### src/rtl/i2s_pkg.sv
// rtl/i2s_pkg.sv - shared types and default sizes for the I2S transmit frame controller
// Provides the default sample/slot widths, the controller state enum and the
// stereo sample pair type used at the source interfaces.
package i2s_pkg;

    localparam int SAMPLE_W_DEF = 24;
    localparam int SLOT_W_DEF   = 32;

    typedef enum logic [1:0] {
        IDLE     = 2'd0,
        RUN      = 2'd1,
        STOPPING = 2'd2
    } tx_state_t;

    typedef struct packed {
        logic signed [SAMPLE_W_DEF-1:0] left;
        logic signed [SAMPLE_W_DEF-1:0] right;
    } stereo_pair_t;

endpackage

### src/rtl/i2s_slot_serializer.sv
// rtl/i2s_slot_serializer.sv - combinational frame-position to WS/serial-bit mapping
// Ports:
//   bit_counter  in   position in the frame, 0..2*SLOT_W-1
//   left, right  in   active sample pair
//   sound_bit    out  serial data bit for this position, MSB first
//   word_select  out  I2S WS, leading the data by one bit
module i2s_slot_serializer #(
    parameter int SAMPLE_W = 24,
    parameter int SLOT_W   = 32,
    parameter int CNT_W    = 6
) (
    input  logic [CNT_W-1:0]    bit_counter,
    input  logic [SAMPLE_W-1:0] left,
    input  logic [SAMPLE_W-1:0] right,
    output logic                sound_bit,
    output logic                word_select
);

    localparam int FRAME = 2 * SLOT_W;

    int                  c;
    int                  p;
    int                  k;
    logic [SAMPLE_W-1:0] word;
    logic [SAMPLE_W-1:0] mask;

    always_comb begin
        c = int'(bit_counter);
        // Data runs one bit behind WS, so position c carries bit p = c-1
        // (mod frame); c=0 therefore still shows the previous right LSB slot.
        p = (c == 0) ? FRAME - 1 : c - 1;
        word = (p >= SLOT_W) ? right : left;
        k = (p >= SLOT_W) ? p - SLOT_W : p;
        mask = '0;
        if (k < SAMPLE_W) begin
            mask = SAMPLE_W'(1) << (SAMPLE_W - 1 - k);
        end
        sound_bit   = |(word & mask);
        word_select = (c >= SLOT_W - 1) && (c <= FRAME - 2);
    end

endmodule

### src/rtl/i2s_tx_frame_controller.sv
// rtl/i2s_tx_frame_controller.sv - I2S transmit frame sequencer with dual-source sample fetch
// Ports:
//   serial_clk, reset         bit clock; asynchronous active-high reset
//   enable                    run request; a stop always completes the current frame
//   src_sel                   source choice, latched at each frame start
//   srcN_valid/ready/left/right  per-source sample pair handshake
//   word_select, sound_bit_out   I2S WS and serial data
//   bit_counter, frame_start  frame position and frame-start pulse
//   underflow, underflow_count   failed-fetch pulse and saturating count
//   busy                      frame sequencing active
module i2s_tx_frame_controller
    import i2s_pkg::*;
#(
    parameter int SAMPLE_W = SAMPLE_W_DEF,
    parameter int SLOT_W   = SLOT_W_DEF,
    parameter int CNT_W    = $clog2(2 * SLOT_W)
) (
    input  logic                       serial_clk,
    input  logic                       reset,
    input  logic                       enable,
    input  logic                       src_sel,
    input  logic                       src0_valid,
    output logic                       src0_ready,
    input  logic signed [SAMPLE_W-1:0] src0_left,
    input  logic signed [SAMPLE_W-1:0] src0_right,
    input  logic                       src1_valid,
    output logic                       src1_ready,
    input  logic signed [SAMPLE_W-1:0] src1_left,
    input  logic signed [SAMPLE_W-1:0] src1_right,
    output logic                       word_select,
    output logic                       sound_bit_out,
    output logic [CNT_W-1:0]           bit_counter,
    output logic                       frame_start,
    output logic                       underflow,
    output logic [7:0]                 underflow_count,
    output logic                       busy
);

    localparam logic [CNT_W-1:0] LAST_C  = CNT_W'(2 * SLOT_W - 1);
    localparam logic [CNT_W-1:0] FETCH_C = CNT_W'(2 * SLOT_W - 2);

    tx_state_t           state;
    tx_state_t           state_next;
    logic [CNT_W-1:0]    cnt;
    logic [CNT_W-1:0]    cnt_next;
    logic [CNT_W-1:0]    cnt_inc;
    logic                sel_q;
    logic [SAMPLE_W-1:0] pend_left;
    logic [SAMPLE_W-1:0] pend_right;
    logic [SAMPLE_W-1:0] act_left;
    logic [SAMPLE_W-1:0] act_right;
    logic                fetch;
    logic                fetch_valid;
    logic                ser_bit;
    logic                ser_ws;

    assign cnt_inc = (cnt == LAST_C) ? '0 : cnt + 1'b1;

    always_comb begin
        state_next = state;
        cnt_next   = cnt;
        case (state)
            IDLE: begin
                cnt_next = '0;
                if (enable) begin
                    state_next = RUN;
                end
            end
            RUN: begin
                cnt_next = cnt_inc;
                if (!enable) begin
                    if (cnt == '0) begin
                        state_next = IDLE;
                        cnt_next   = '0;
                    end else if (cnt == LAST_C) begin
                        // Stop seen on the last bit: the frame is already complete.
                        state_next = IDLE;
                    end else begin
                        state_next = STOPPING;
                    end
                end
            end
            STOPPING: begin
                cnt_next = cnt_inc;
                if (enable) begin
                    state_next = RUN;
                end else if (cnt == LAST_C) begin
                    state_next = IDLE;
                end
            end
            default: begin
                state_next = IDLE;
                cnt_next   = '0;
            end
        endcase
    end

    assign fetch       = (state == RUN) && (cnt == FETCH_C);
    assign fetch_valid = sel_q ? src1_valid : src0_valid;
    assign src0_ready  = fetch & ~sel_q;
    assign src1_ready  = fetch & sel_q;
    assign underflow   = fetch & ~fetch_valid;

    always_ff @(posedge serial_clk or posedge reset) begin
        if (reset) begin
            state           <= IDLE;
            cnt             <= '0;
            sel_q           <= 1'b0;
            pend_left       <= '0;
            pend_right      <= '0;
            act_left        <= '0;
            act_right       <= '0;
            underflow_count <= 8'd0;
        end else begin
            state <= state_next;
            cnt   <= cnt_next;
            if (state_next == RUN && cnt_next == '0) begin
                sel_q <= src_sel;
            end
            if (state == IDLE) begin
                // Clearing here makes the first frame after a restart play zeros
                // instead of a pair left over from before the stop.
                pend_left  <= '0;
                pend_right <= '0;
                act_left   <= '0;
                act_right  <= '0;
            end else begin
                if (fetch) begin
                    if (fetch_valid) begin
                        pend_left  <= sel_q ? src1_left  : src0_left;
                        pend_right <= sel_q ? src1_right : src0_right;
                    end else begin
                        pend_left  <= '0;
                        pend_right <= '0;
                    end
                end
                // Swap on leaving c=0 so the previous right LSB slot stays intact.
                if (state == RUN && cnt == '0) begin
                    act_left  <= pend_left;
                    act_right <= pend_right;
                end
            end
            if (underflow && underflow_count != 8'hFF) begin
                underflow_count <= underflow_count + 8'd1;
            end
        end
    end

    i2s_slot_serializer #(
        .SAMPLE_W (SAMPLE_W),
        .SLOT_W   (SLOT_W),
        .CNT_W    (CNT_W)
    ) u_serializer (
        .bit_counter (cnt),
        .left        (act_left),
        .right       (act_right),
        .sound_bit   (ser_bit),
        .word_select (ser_ws)
    );

    assign busy          = (state != IDLE);
    assign bit_counter   = cnt;
    assign frame_start   = (state == RUN) && (cnt == '0);
    assign sound_bit_out = busy & ser_bit;
    assign word_select   = busy & ser_ws;

endmodule

### config.mk
export PLATFORM = ihp-sg13g2
export DESIGN_NAME = i2s_tx_frame_controller
export DESIGN_NICKNAME = d
export VERILOG_FILES = /design/src/rtl/i2s_pkg.sv /design/src/rtl/i2s_slot_serializer.sv /design/src/rtl/i2s_tx_frame_controller.sv
export SDC_FILE = /design/constraint.sdc
export NUM_CORES = 1
export LEC_CHECK = 0
export BUFFER_PORTS_ARGS = -buffer_cell sg13g2_buf_2
export CELL_PAD_IN_SITES_DETAIL_PLACEMENT = 1
export CELL_PAD_IN_SITES_GLOBAL_PLACEMENT = 1
export CORE_UTILIZATION = 48
export CTS_CLUSTER_SIZE = 6
export DETAILED_ROUTE_END_ITERATION = 10
export HOLD_SLACK_MARGIN = 0.12
export PLACE_DENSITY = 0.92
export RECOVER_POWER = 25
export SETUP_SLACK_MARGIN = 0.1
export SYNTH_ARGS = -nofsm -noshare
export SYNTH_HDL_FRONTEND = slang
export SYNTH_SLANG_ARGS = --single-unit
### constraint.sdc
create_clock -name serial_clk -period 8.4 [get_ports serial_clk]
set_input_delay 1.68 -clock serial_clk [delete_from_list [all_inputs] [get_ports serial_clk]]
set_output_delay 1.68 -clock serial_clk [all_outputs]
set_load 0.01 [all_outputs]
==> results of run 1 <==
[worst max-delay path, delay by kind of cell, from the launching register on]
family                 cells  cell delay, ns
and+or+nand+nor            3            0.76
buffers and inverters      3            0.59
AOI/OAI and AO/OA          3            0.31
DFF                        1            0.22
[final timing paths]
path                                            from                          to  slack [ns]  depth (start not counted)
setup / recovery            bit_counter[0]$_DFF_PP0_               sound_bit_out        4.47                          9
hold / removal             act_right[21]$_DFFE_PP0P_   act_right[21]$_DFFE_PP0P_        0.30                          2
setup reg to reg            bit_counter[0]$_DFF_PP0_  pend_right[14]$_DFFE_PP0P_        5.88                         13
hold reg to reg            act_right[21]$_DFFE_PP0P_   act_right[21]$_DFFE_PP0P_        0.30                          2
max in group asynchronous                      reset  pend_right[13]$_DFFE_PP0P_        5.70                          6
min in group asynchronous                      reset   pend_left[21]$_DFFE_PP0P_        1.63                          2
[logic make-up after synthesis]
logic type / Yosys count
mux: 13
flops: 113
xor+xnor: 13
simple gates: 228
compound gates: 180
buf+inv: 120
[routing by layer]
metal	up-vias	GRT usage	part of all wire
Metal1	2808	-	-
Metal2	2925	0.324	0.57
Metal3	226	0.153	0.37
Metal4	6	0.00942	0.055
Metal5	-	0	0.0015
[flip-flops by register name (all words and copies together) (netlist names)]
| register | count |
|---|---|
| act_left | 24 |
| act_right | 24 |
| bit_counter | 6 |
| pend_left | 24 |
| pend_right | 24 |
| sel_q | 1 |
| state | 2 |
| underflow_count | 8 |
[metrics by stage]
step / cells / area, sq um / power (uW)
2_1_floorplan: 667 / 11100 / 1300
3_3_place_gp: 822 / 12100 / 1340
3_5_place_dp: 822 / 12100 / 1380
4_1_cts: 886 / 13700 / 2220
5_1_grt: 886 / 13700 / 2300
6_report: 886 / 13700 / 2220
[cells in the final DEF (no fill, tap or decap), drive strengths merged]
| master | synthesis | routed |
|---|---|---|
| mux2 | 11 | 11 |
| a22oi | 4 | 4 |
| and3 | 1 | 1 |
| nor2b | 57 | 57 |
| mux4 | 2 | 2 |
| and2 | 4 | 4 |
| o21ai | 59 | 59 |
| nor2 | 19 | 19 |
| nand2 | 9 | 9 |
| nand3 | 59 | 59 |
| xor2 | 3 | 3 |
| xnor2 | 10 | 10 |
| dfrbpq | 113 | 113 |
| nand3b | 3 | 3 |
| inv | 63 | 78 |
| and4 | 1 | 1 |
| nand4 | 4 | 4 |
| a221oi | 8 | 8 |
| nand2b | 8 | 8 |
| or3 | 2 | 2 |
| a21o | 52 | 52 |
| nor4 | 3 | 3 |
| buf | 57 | 261 |
| or2 | 3 | 3 |
| a21oi | 57 | 57 |
| or4 | 1 | 1 |
| nor3 | 54 | 54 |
[power breakdown]
group          switching (uW)  internal [uW]  total [uW]
Sequential               63.5            904         968
Combinational             291            160         451
Clock                     237            569         806
Total                     591           1630        2220
[cell type report]
| cell class | instances | area, sq um | share of cell area |
|---|---|---|---|
| timing repair buffer | 212 | 1750 | 0.128 |
| multi-input combinational | 434 | 4450 | 0.325 |
| clock inverter | 15 | 81.6 | 0.00597 |
| clock buffer | 49 | 1500 | 0.110 |
| sequential | 113 | 5540 | 0.405 |
| inverter | 63 | 343 | 0.0251 |
==> results by group, run 1 <==
STA
  – Min Tclk post-route: between 3 and 4 ns
  – Hold Slack: 0.297 ns
  – Max-slew headroom: 0.849
  – Setup TNS: 0 ns
  – RSZ-0062 raised after global routing: no
  – Worst slew pin tran: 0.379 ns
  – Endpoints failing setup: 0
  – Final setup margin: 4.47 ns
  – Final Skew: 0.00726 ns
  – Max-fanout violation count: 1
  – Final cycle utilization of the critical path: 0.467
  – Pins Over Slew Limit: 0
  – Highest clock rate: between 0.2 and 0.3 GHz
  – Fin. Hold Viols: 0

Critical path
  – WP data required: 6.72 ns
  – CP Launch Type: flip-flop
  – Most Frequent Cell on Critical Path: buf_1
  – Crit path capture type: output port
  – CP Class: flip-flop to output port
  – Crit path DAT: 2.25 ns
  – CP max stage cell: nor2b_1
  – Max FO, Critical Path: 8
  – Critical Path Max Stage Delay: about 0.38 ns
  – Critical path, cell by cell: buf_1, buf_1, nor2b_1, a22oi_1, nor4_1, or4_1, a221oi_1, a21oi_1, buf_2

Yosys
  – Synthesized Nets: 769
  – #FFs+latches synth: ~110
  – Largest family of logic cells by synthesized area: simple AND/OR/NAND/NOR gates
  – Area share of the largest cell type after synthesis: 0.497
  – Synthesized cell area: roughly 11,000 sq um
  – Register area share after synthesis: 0.497
  – Post-Syn Instances: 667
  – Post-synth cell types: 34
  – Multiplexer area fraction after synthesis: 0.0247
  – Leading register cell type out of synthesis: dfrbpq_1
  – Synth cell count leaders: 113 x dfrbpq_1, 63 x inv_1, 59 x nand3_1, 59 x o21ai_1, 57 x a21oi_1
  – Ranking of synthesized cells by area: dfrbpq_1 50%, a21o_1 5.9%, nand3_1 4.8%, o21ai_1 4.8%, a21oi_1 4.6%
  – Top-count cell post-synth: dfrbpq_1
  – Post-synthesis compound-gate area fraction: 0.168
  – Post-synthesis xor/xnor area fraction: 0.0169
  – Post-Syn Area per Cell: 16.7 sq um
  – Synth area leader: dfrbpq_1
  – Yosys warning total: 1
  – Synthesized-area fraction occupied by and/or/nand/nor cells: 0.190

Clocking
  – Clock-pin slew on the worst setup and hold paths: 0.02 ns
  – Maximum root-to-sink buffer count: 3
  – Cts bufs inserted: 49
  – Post-CTS repair timing setup buffer count: 0
  – Hold_buf cts: 0
  – Clock sinks: around 110
  – Root Driver: buf_8
  – CTS tree: done
  – Post-CTS sizing: 0
  – H-tree depth: 5
  – Clock latency on the worst-skew pair: between 0.3 and 0.4 ns

Drt
  – Pre-antenna DRT Iters: 5
  – Drt wl/cell: 34.9 um
  – Vias: approximately 6,000
  – Iter 0 DRT Violations: 401
  – Detailed-route wire length: 30.9 mm
  – Vias/cell: 6.73
  – Metal4 WL post-DR: 1.71 mm
  – # DRC: 0
  – Metal2 WL: approximately 18 mm
  – Post-route ant nets: 0
  – DR WL Metal3: about 11 mm

GRT
  – All-Layer GR Usage: 0.116
  – Vias in the first global route: a little over 6,000
  – Initial antenna violation count: 0
  – Global-route wire length before repair: 47.1 mm
  – Total grt overflow: 0
  – Pin count of the biggest net entering global routing: 17

Floorplan
  – Full die area: 35,100 sq um
  – Core area: 22,400 sq um
  – IO Count: 123
  – Die Height: 187 um
  – Die Wd: 187 um
  – Tap cells: 0
  – Initial Util: 0.498
  – # rows: 39

Cells and area
  – Area Overhead vs Synth: 22.6%
  – Fill cells: 1,480
  – Post-layout util: 0.611
  – Post-layout net count: 975
  – Antenna diode count: 0
  – Share of cells above drive strength 1: 0.199

Placed design
  – Pre-CTS worst setup slack: 4.67 ns
  – Number of port buffers: 122
  – Detail Placement HPWL: around 20 mm
  – RePlAce Congestion: 0.549

Job
  – Max-Cap Viols: 0

Status
  – Failing checks: max-fanout violations
  – Status: complete, but fails checks

Worst hold path
  – Hold/Removal Path Class: flip-flop to flip-flop

Power and ir drop
  – PD cells: between 150 and 200 nW/um^2
  – Leakage: 0.536 uW
  – Maximum vdd drop: 1.93 mV
No activity file was read; power rests on OpenSTA's default activity.
==> inputs of run 2 (changes only) <==
--- a/config.mk
+++ b/config.mk
@@ -5,14 +5,15 @@
 export SDC_FILE = /design/constraint.sdc
 export NUM_CORES = 1
 export LEC_CHECK = 0
+export ABC_AREA = 1
 export BUFFER_PORTS_ARGS = -buffer_cell sg13g2_buf_2
 export CELL_PAD_IN_SITES_DETAIL_PLACEMENT = 1
 export CELL_PAD_IN_SITES_GLOBAL_PLACEMENT = 1
-export CORE_UTILIZATION = 48
+export CORE_UTILIZATION = 44
 export CTS_CLUSTER_SIZE = 6
 export DETAILED_ROUTE_END_ITERATION = 10
 export HOLD_SLACK_MARGIN = 0.12
-export PLACE_DENSITY = 0.92
+export PLACE_DENSITY = 0.87
 export RECOVER_POWER = 25
 export SETUP_SLACK_MARGIN = 0.1
 export SYNTH_ARGS = -nofsm -noshare
==> constraint.sdc (replaced) <==
create_clock -name serial_clk -period 3.8 [get_ports serial_clk]
set_input_delay 0.76 -clock serial_clk [delete_from_list [all_inputs] [get_ports serial_clk]]
set_output_delay 0.76 -clock serial_clk [all_outputs]
set_load 0.01 [all_outputs]
==> run 2 against run 1 <==
Effect of this change: the flow still finishes with violations (max-fanout violations); via count decreased by 8.5%; sequential power increased by 130%; non-clock buffer count decreased by 25; synthesized cell count decreased by 2.7%; count of clock-buffer cells in the layout unchanged; register-to-register slack got worse by 4.3 ns; sequential share of layout area increased by 1.0 points; worst hold slack improved by 0.0035 ns; die area increased by 3.3%; cell count decreased by 2.6%; combinational power increased to 2.6 times the previous value; critical path type unchanged; critical endpoint unchanged; largest power group unchanged.
==> results by group, run 2 <==
Yosys
  – Post-synthesis xor/xnor area fraction: 0.00682 (-0.0101)
  – Post-Syn Area per Cell: 16.4 sq um (-1.9%)
  – Multiplexer area fraction after synthesis: 0.0836 (+0.0588)
  – Area share of the largest cell type after synthesis: 0.520 (+0.0237)
  – Leading register cell type out of synthesis: dfrbpq_1
  – Post-Syn Instances: 649 (-2.7%)
  – Synthesized-area fraction occupied by and/or/nand/nor cells: 0.207 (+0.0173)
  – #FFs+latches synth: 113 (unchanged)
  – Ranking of synthesized cells by area: dfrbpq_1 52%, o21ai_1 8.5%, mux2_1 8.4%, nand2_1 6.6%, nand3_1 5.0%
  – Post-synthesis compound-gate area fraction: 0.0972 (-0.0708)
  – Yosys warning total: 1 (unchanged)
  – Register area share after synthesis: 0.520 (+0.0237)
  – Post-synth cell types: 32 (-5.9%)
  – Synth area leader: dfrbpq_1
  – Largest family of logic cells by synthesized area: simple AND/OR/NAND/NOR gates
  – Synth cell count leaders: 113 x dfrbpq_1, 100 x o21ai_1, 97 x nand2_1
  – Top-count cell post-synth: dfrbpq_1
  – Synthesized Nets: 751 (-2.3%)
  – Synthesized cell area: 10,600 sq um (-4.6%)

Clocking
  – Post-CTS sizing: 0 (unchanged)
  – Clock-pin slew on the worst setup and hold paths: 0.02 ns (about the same)
  – Maximum root-to-sink buffer count: 3 (unchanged)
  – Clock sinks: 113 (unchanged)
  – Root Driver: buf_8
  – Clock latency on the worst-skew pair: 0.37 ns (about the same)
  – Hold_buf cts: 0 (unchanged)
  – H-tree depth: 5 (unchanged)
  – CTS tree: done
  – Post-CTS repair timing setup buffer count: 0 (unchanged)
  – Cts bufs inserted: 49 (unchanged)

GRT
  – Total grt overflow: 0 (unchanged)
  – Pin count of the biggest net entering global routing: 17 (unchanged)
  – Initial antenna violation count: 0 (unchanged)
  – All-Layer GR Usage: 0.105 (-0.0118)
  – Global-route wire length before repair: 42.9 mm (-8.8%)
  – Vias in the first global route: 5,780 (-7.0%)

Cells and area
  – Area Overhead vs Synth: 25.3%
  – Most common cell after layout, fill and taps aside: buf_2
  – Post-layout net count: 952 (-2.4%)
  – Share of cells above drive strength 1: 0.235 (+0.0366)
  – Post-layout util: 0.568 (-0.0427)
  – Antenna diode count: 0 (unchanged)
  – Commonest cells after routing, fill and taps aside: 121 x buf_2, 113 x dfrbpq_1, 100 x o21ai_1

Job
  – Max-Cap Viols: 0 (unchanged)

Status
  – Failing checks: max-fanout violations
  – Status: complete, but fails checks

Placed design
  – Number of port buffers: 122 (unchanged)
  – RePlAce Congestion: 0.539 (-1.9%)
  – Detail Placement HPWL: 18.8 mm (-3.5%)

STA
  – Final cycle utilization of the critical path: 0.802
  – Fin. Hold Viols: 0 (unchanged)
  – Max-fanout violation count: 1 (unchanged)
  – Hold Slack: 0.300 ns (+0.00346 ns)
  – Setup TNS: 0 ns (unchanged)
  – Highest clock rate: roughly 0.33 GHz
  – Final Skew: 0.00926 ns (+0.00199 ns)
  – Worst slew pin tran: 0.543 ns (+0.164 ns)
  – Endpoints failing setup: 0 (unchanged)
  – Min Tclk post-route: between 3 and 4 ns
  – Max-slew headroom: 0.783 (-0.0655)
  – Pins Over Slew Limit: 0 (unchanged)
  – RSZ-0062 raised after global routing: no

Floorplan
  – Core area: 23,400 sq um (+4.8%)
  – Tap cells: 0 (unchanged)
  – Initial Util: 0.454 (-0.0447)
  – Die Wd: 190 um (+1.7%)
  – IO Count: 123 (unchanged)
  – Full die area: 36,300 sq um (+3.3%)
  – # rows: 40 (+2.6%)
  – Die Height: 190 um (+1.7%)

Power and ir drop
  – Leakage: 0.634 uW (+18%)
  – Maximum vdd drop: 5.50 mV (+190%)
  – Power, Total: 5150 uW (+130%)
  – PD cells: 387 nW/um^2 (+140%)

Critical path
  – Max FO, Critical Path: 8 (unchanged)
  – CP Launch Type: flip-flop
  – Crit path DAT: 2.29 ns (+0.04 ns)
  – R2R depth: 11 (-2)
  – Crit path capture type: output port
  – CP Class: flip-flop to output port
  – WP data required: 3.04 ns (-3.68 ns)

Drt
  – # DRC: 0 (unchanged)
  – Detailed-route wire length: 28.1 mm (-9.2%)
  – Vias: 5,458 (-8.5%)
  – Post-route ant nets: 0 (unchanged)
  – Iter 0 DRT Violations: 467 (+16%)
  – Drt wl/cell: 32.5 um (-6.7%)
  – Vias/cell: 6.32 (-6.1%)
  – Pre-antenna DRT Iters: 4 (-1)

Worst hold path
  – WHS Path Cells: 2 (unchanged)
  – Hold/Removal Path Class: flip-flop to flip-flop
==> run 2: cell types whose count changed after synthesis, moves of 6 or more <==
cell	change
nand2_1	+88
a21o_1	-51
a21oi_1	-50
nor2b_1	-43
o21ai_1	+41
nor3_1	-39
mux2_1	+38
buf_4	-15
nand2_2	+15
nor2_1	+14
a221oi_1	-8
inv_1	+7
xnor2_1	-6
==> run 2: routing by layer <==
layer   GRT usage  vias up  routed length [um]
Metal2      0.287     2572               15900
Metal1          -     2656                   -
Metal4    0.00737       21                1420
Metal5          0        -                 192
Metal3      0.141      209               10600
==> run 2: where the power goes <==
| group | internal [uW] | switching, uW |
|---|---|---|
| logic | 442 | 726 |
| clock network | 1260 | 520 |
| registers | 2090 | 119 |
| total | 3790 | 1360 |
==> run 2: final cells by class <==
type / instances / area [sq um]
fillers: 1547 / 10100
flip-flops and latches: 113 / 5540
multi-input cells: 422 / 4180
repair buffers: 187 / 1580
clock buffers: 49 / 1500
inverters: 77 / 446
clock inverters: 15 / 81.6
==> run 2: critical path: stages (launching register included) <==
cell and delay (ns):
dfrbpq_1 0.20, buf_1 0.15, nor3_1 0.25, nand3_1 0.24, nand2_2 0.11, buf_1 0.22, inv_8 0.07, nor2_1 0.11
nand4_1 0.16, nand2_1 0.08, a21oi_2 0.06, nor2_1 0.08, a21oi_2 0.07, buf_2 0.12
==> run 2: stage by stage <==
step | instances | worst slack (ns) | cell area [sq um]
after global placement | 799 | 1.47 | 11800
final | 863 | 0.751 | 13300
after global routing | 863 | 0.519 | 13300
after floorplan | 649 | 0.893 | 10600
after CTS | 863 | 0.855 | 13300
after detailed placement | 799 | 1.35 | 11800
==> run 2: cells by family after synthesis <==
| kind of cell | count (synthesis) |
|---|---|
| buffers and inverters | 114 |
| multiplexers | 49 |
| AO/OA/AOI/OAI | 112 |
| AND/OR/NAND/NOR | 256 |
| XOR/XNOR | 5 |
| flip-flops | 113 |
==> run 2: final timing paths <==
path | slack [ns] | endpoint | startpoint
worst max-delay path | 0.75 | sound_bit_out | bit_counter[0]$_DFF_PP0_
worst min-delay path | 0.30 | act_left[8]$_DFFE_PP0P_ | act_left[8]$_DFFE_PP0P_
worst max register to register | 1.58 | pend_left[14]$_DFFE_PP0P_ | bit_counter[2]$_DFF_PP0_
worst min register to register | 0.30 | act_left[8]$_DFFE_PP0P_ | act_left[8]$_DFFE_PP0P_
max in group asynchronous | 2.10 | act_left[19]$_DFFE_PP0P_ | reset
min in group asynchronous | 0.84 | act_right[17]$_DFFE_PP0P_ | reset
==> inputs of run 3 (changes only) <==
--- a/config.mk
+++ b/config.mk
@@ -9,11 +9,11 @@
 export BUFFER_PORTS_ARGS = -buffer_cell sg13g2_buf_2
 export CELL_PAD_IN_SITES_DETAIL_PLACEMENT = 1
 export CELL_PAD_IN_SITES_GLOBAL_PLACEMENT = 1
-export CORE_UTILIZATION = 44
+export CORE_UTILIZATION = 40
 export CTS_CLUSTER_SIZE = 6
 export DETAILED_ROUTE_END_ITERATION = 10
 export HOLD_SLACK_MARGIN = 0.12
-export PLACE_DENSITY = 0.87
+export PLACE_DENSITY = 0.83
 export RECOVER_POWER = 25
 export SETUP_SLACK_MARGIN = 0.1
 export SYNTH_ARGS = -nofsm -noshare
==> constraint.sdc (replaced) <==
create_clock -name serial_clk -period 2.5 [get_ports serial_clk]
set_input_delay 0.5 -clock serial_clk [delete_from_list [all_inputs] [get_ports serial_clk]]
set_output_delay 0.5 -clock serial_clk [all_outputs]
set_load 0.01 [all_outputs]
==> run 3 against run 2 <==
Effect of this change: the flow still finishes with violations (max-fanout violations); clock skew shrank 0.0020 ns; via count shrank 6.2%; cell count grew 1.6%; combinational power grew 55%; global-route usage shrank 1.8 points; flip-flop and latch count is the same; total power grew 52%; non-clock buffer count grew 14; critical path depth grew 2; routed wire length shrank 9.3%; critical endpoint unchanged; largest cell class unchanged.
==> results by group, run 3 (synthesis gave the netlist of run 2 again) <==
Worst hold path
  – WHS Path Cells: 2 (unchanged)
  – Hold/Removal Path Class: primary input to flip-flop
  – Hold wc startpoint: enable

STA
  – Setup TNS: 0 ns (unchanged)
  – Final Skew: 0.00728 ns (-0.00198 ns)
  – Final cycle utilization of the critical path: 0.915
  – Hold Slack: 0.276 ns (-0.0244 ns)
  – Endpoints failing setup: 0 (unchanged)
  – Pins Over Slew Limit: 0 (unchanged)
  – RSZ-0062 raised after global routing: no
  – Fin. Hold Viols: 0 (unchanged)
  – Min Tclk post-route: 2.29 ns
  – Max-slew headroom: 0.836 (+0.0528)
  – Worst slew pin tran: 0.411 ns (-0.132 ns)
  – Highest clock rate: 0.437 GHz
  – Max-fanout violation count: 1 (unchanged)

Critical path
  – Crit path DAT: 1.79 ns (-0.50 ns)
  – CP max stage cell: dfrbpq_2
  – Buf/Inv on CP: 2 (-2)
  – Crit path capture type: output port
  – Crit-path leading delay family: simple AND/OR/NAND/NOR gates
  – Max FO, Critical Path: 6 (-2)
  – R2R depth: 8 (-3)
  – Worst R2R Setup Slack: 0.59 ns (-0.99 ns)
  – RR Startpoint: bit_counter[1]$_DFF_PP0_
  – Crit path to: sound_bit_out
  – Most Frequent Cell on Critical Path: nand2_1
  – CP Class: flip-flop to output port
  – Crit. path cell count: 15 (+2)
  – Critical Path Max Stage Delay: 0.22 ns (-0.03 ns)
  – Reg2reg end: pend_left[18]$_DFFE_PP0P_
  – Crit path launch: bit_counter[0]$_DFF_PP0_
  – WP data required: 2.00 ns (-1.04 ns)
  – CP Launch Type: flip-flop
  – Critical path, cell by cell: buf_4, nor2_1, nand2_1, nor2_1, nand2_1, nand2_1, nor2_1, nand4_1, nand2_1, nand2_1, nand2_2, nand2_2, nor2_2, a21oi_2, buf_2

Floorplan
  – IO Count: 123 (unchanged)
  – # rows: 42 (+5.0%)
  – Core area: 25,800 sq um (+10%)
  – Die Height: 198 um (+4.0%)
  – Die Wd: 198 um (+4.0%)
  – Initial Util: 0.412 (-0.0420)
  – Tap cells: 0 (unchanged)
  – Full die area: 39,200 sq um (+8.1%)

GRT
  – Total grt overflow: 0 (unchanged)
  – Vias in the first global route: 5,620 (-2.8%)
  – Pin count of the biggest net entering global routing: 17 (unchanged)
  – All-Layer GR Usage: 0.0867 (-0.0179)
  – Initial antenna violation count: 0 (unchanged)
  – Global-route wire length before repair: 38.9 mm (-9.3%)

Clocking
  – Clock latency on the worst-skew pair: 0.37 ns (about the same)
  – Cts bufs inserted: 49 (unchanged)
  – Root Driver: buf_8
  – Hold_buf cts: 0 (unchanged)
  – Clock sinks: 113 (unchanged)
  – H-tree depth: 5 (unchanged)
  – Maximum root-to-sink buffer count: 3 (unchanged)
  – CTS tree: done
  – Clock-pin slew on the worst setup and hold paths: 0.03 ns (about the same)

Drt
  – Iter 0 DRT Violations: 279 (-40%)
  – Drt wl/cell: 29.0 um (-11%)
  – # DRC: 0 (unchanged)
  – Vias/cell: 5.84 (-7.7%)
  – Metal4 WL post-DR: 691 um (-51%)
  – Post-route ant nets: 0 (unchanged)
  – Metal2 WL: 14.0 mm (-12%)
  – DR WL Metal3: 10.7 mm (+1.3%)
  – Vias: 5,119 (-6.2%)
  – Detailed-route wire length: 25.4 mm (-9.3%)
  – Pre-antenna DRT Iters: 4 (unchanged)

Cells and area
  – Multi-input combinational cell area: 4240 sq um (+1.3%)
  – Reg area: 5540 sq um (+0.13%)
  – Share of cells above drive strength 1: 0.260 (+0.0248)
  – Post-layout net count: 966 (+1.5%)
  – Commonest cells after routing, fill and taps aside: 125 x buf_2, 109 x dfrbpq_1, 100 x o21ai_1
  – Non-filler cells, final: 877 (+1.6%)
  – Fill cells: 1,741 (+13%)
  – Antenna diode count: 0 (unchanged)
  – Most common cell after layout, fill and taps aside: buf_2
  – Area Overhead vs Synth: 27.3%

Power and ir drop
  – PD cells: 579 nW/um^2 (+50%)
  – Leakage: 0.771 uW (+22%)
  – Power, Total: 7830 uW (+52%)
  – Maximum vdd drop: 4.78 mV (-13%)

Status
  – Failing checks: max-fanout violations
  – Status: complete, but fails checks

Placed design
  – Number of port buffers: 122 (unchanged)
  – RePlAce Congestion: 0.575 (+6.7%)
  – Dpl cells: 803 (+0.50%)
  – Detail Placement HPWL: 18.6 mm (-1.2%)

Job
  – Max-Cap Viols: 0 (unchanged)
==> run 3: cell types whose count changed in the layout (fill, tap and decap cells not counted), moves of 5 or more <==
cell	delta
buf_4	+5
nand2_2	+5
nand2_1	-5
buf_1	+5
==> run 3: worst min path at each step <==
stage                                to  slack, ns
6_report             state[1]$_DFF_PP0_       0.28
5_1_grt              state[1]$_DFF_PP0_       0.24
4_1_cts              state[1]$_DFF_PP0_       0.26
3_5_place_dp   act_left[15]$_DFFE_PP0P_       0.28
3_3_place_gp    act_left[0]$_DFFE_PP0P_       0.28
2_1_floorplan  act_right[7]$_DFFE_PP0P_       0.27
==> run 3: through the flow <==
| stage | setup slack, ns | area, sq um | utilization |
|---|---|---|---|
| floorplan | 0.802 | 10600 | - |
| global placement | 0.503 | 11800 | 0.457 |
| detailed placement | 0.465 | 11800 | 0.457 |
| CTS | 0.102 | 13400 | 0.520 |
| global route | 0.0644 | 13500 | 0.524 |
| finish | 0.213 | 13500 | 0.524 |
==> run 3: cell type report <==
class / instances / area share
Sequential cell: 113 / 0.410
Multi-Input combinational cell: 422 / 0.313
Inverter: 77 / 0.0331
Timing Repair Buffer: 201 / 0.127
Clock buffer: 49 / 0.111
Clock inverter: 15 / 0.00603
==> run 3: what timing repair did <==
action	4_1_cts	5_1_grt
setup buffers	3	7
resized for setup	6	13
pin swaps	4	5
endpoints found under the setup margin	1	1
==> run 3: where the power goes <==
part           total, uW  internal [uW]  switching (uW)
logic               1810            735            1080
clock network       2650           1910             744
registers           3370           3180             186
total               7830           5830            2010
==> run 3: metal layers <==
layer | share of wire | track usage | vias up
Metal1 | - | - | 2677
Metal2 | 0.55 | 0.224 | 2348
Metal3 | 0.42 | 0.132 | 94
Metal4 | 0.027 | 0.00102 | 0
Metal5 | 0 | 0 | -
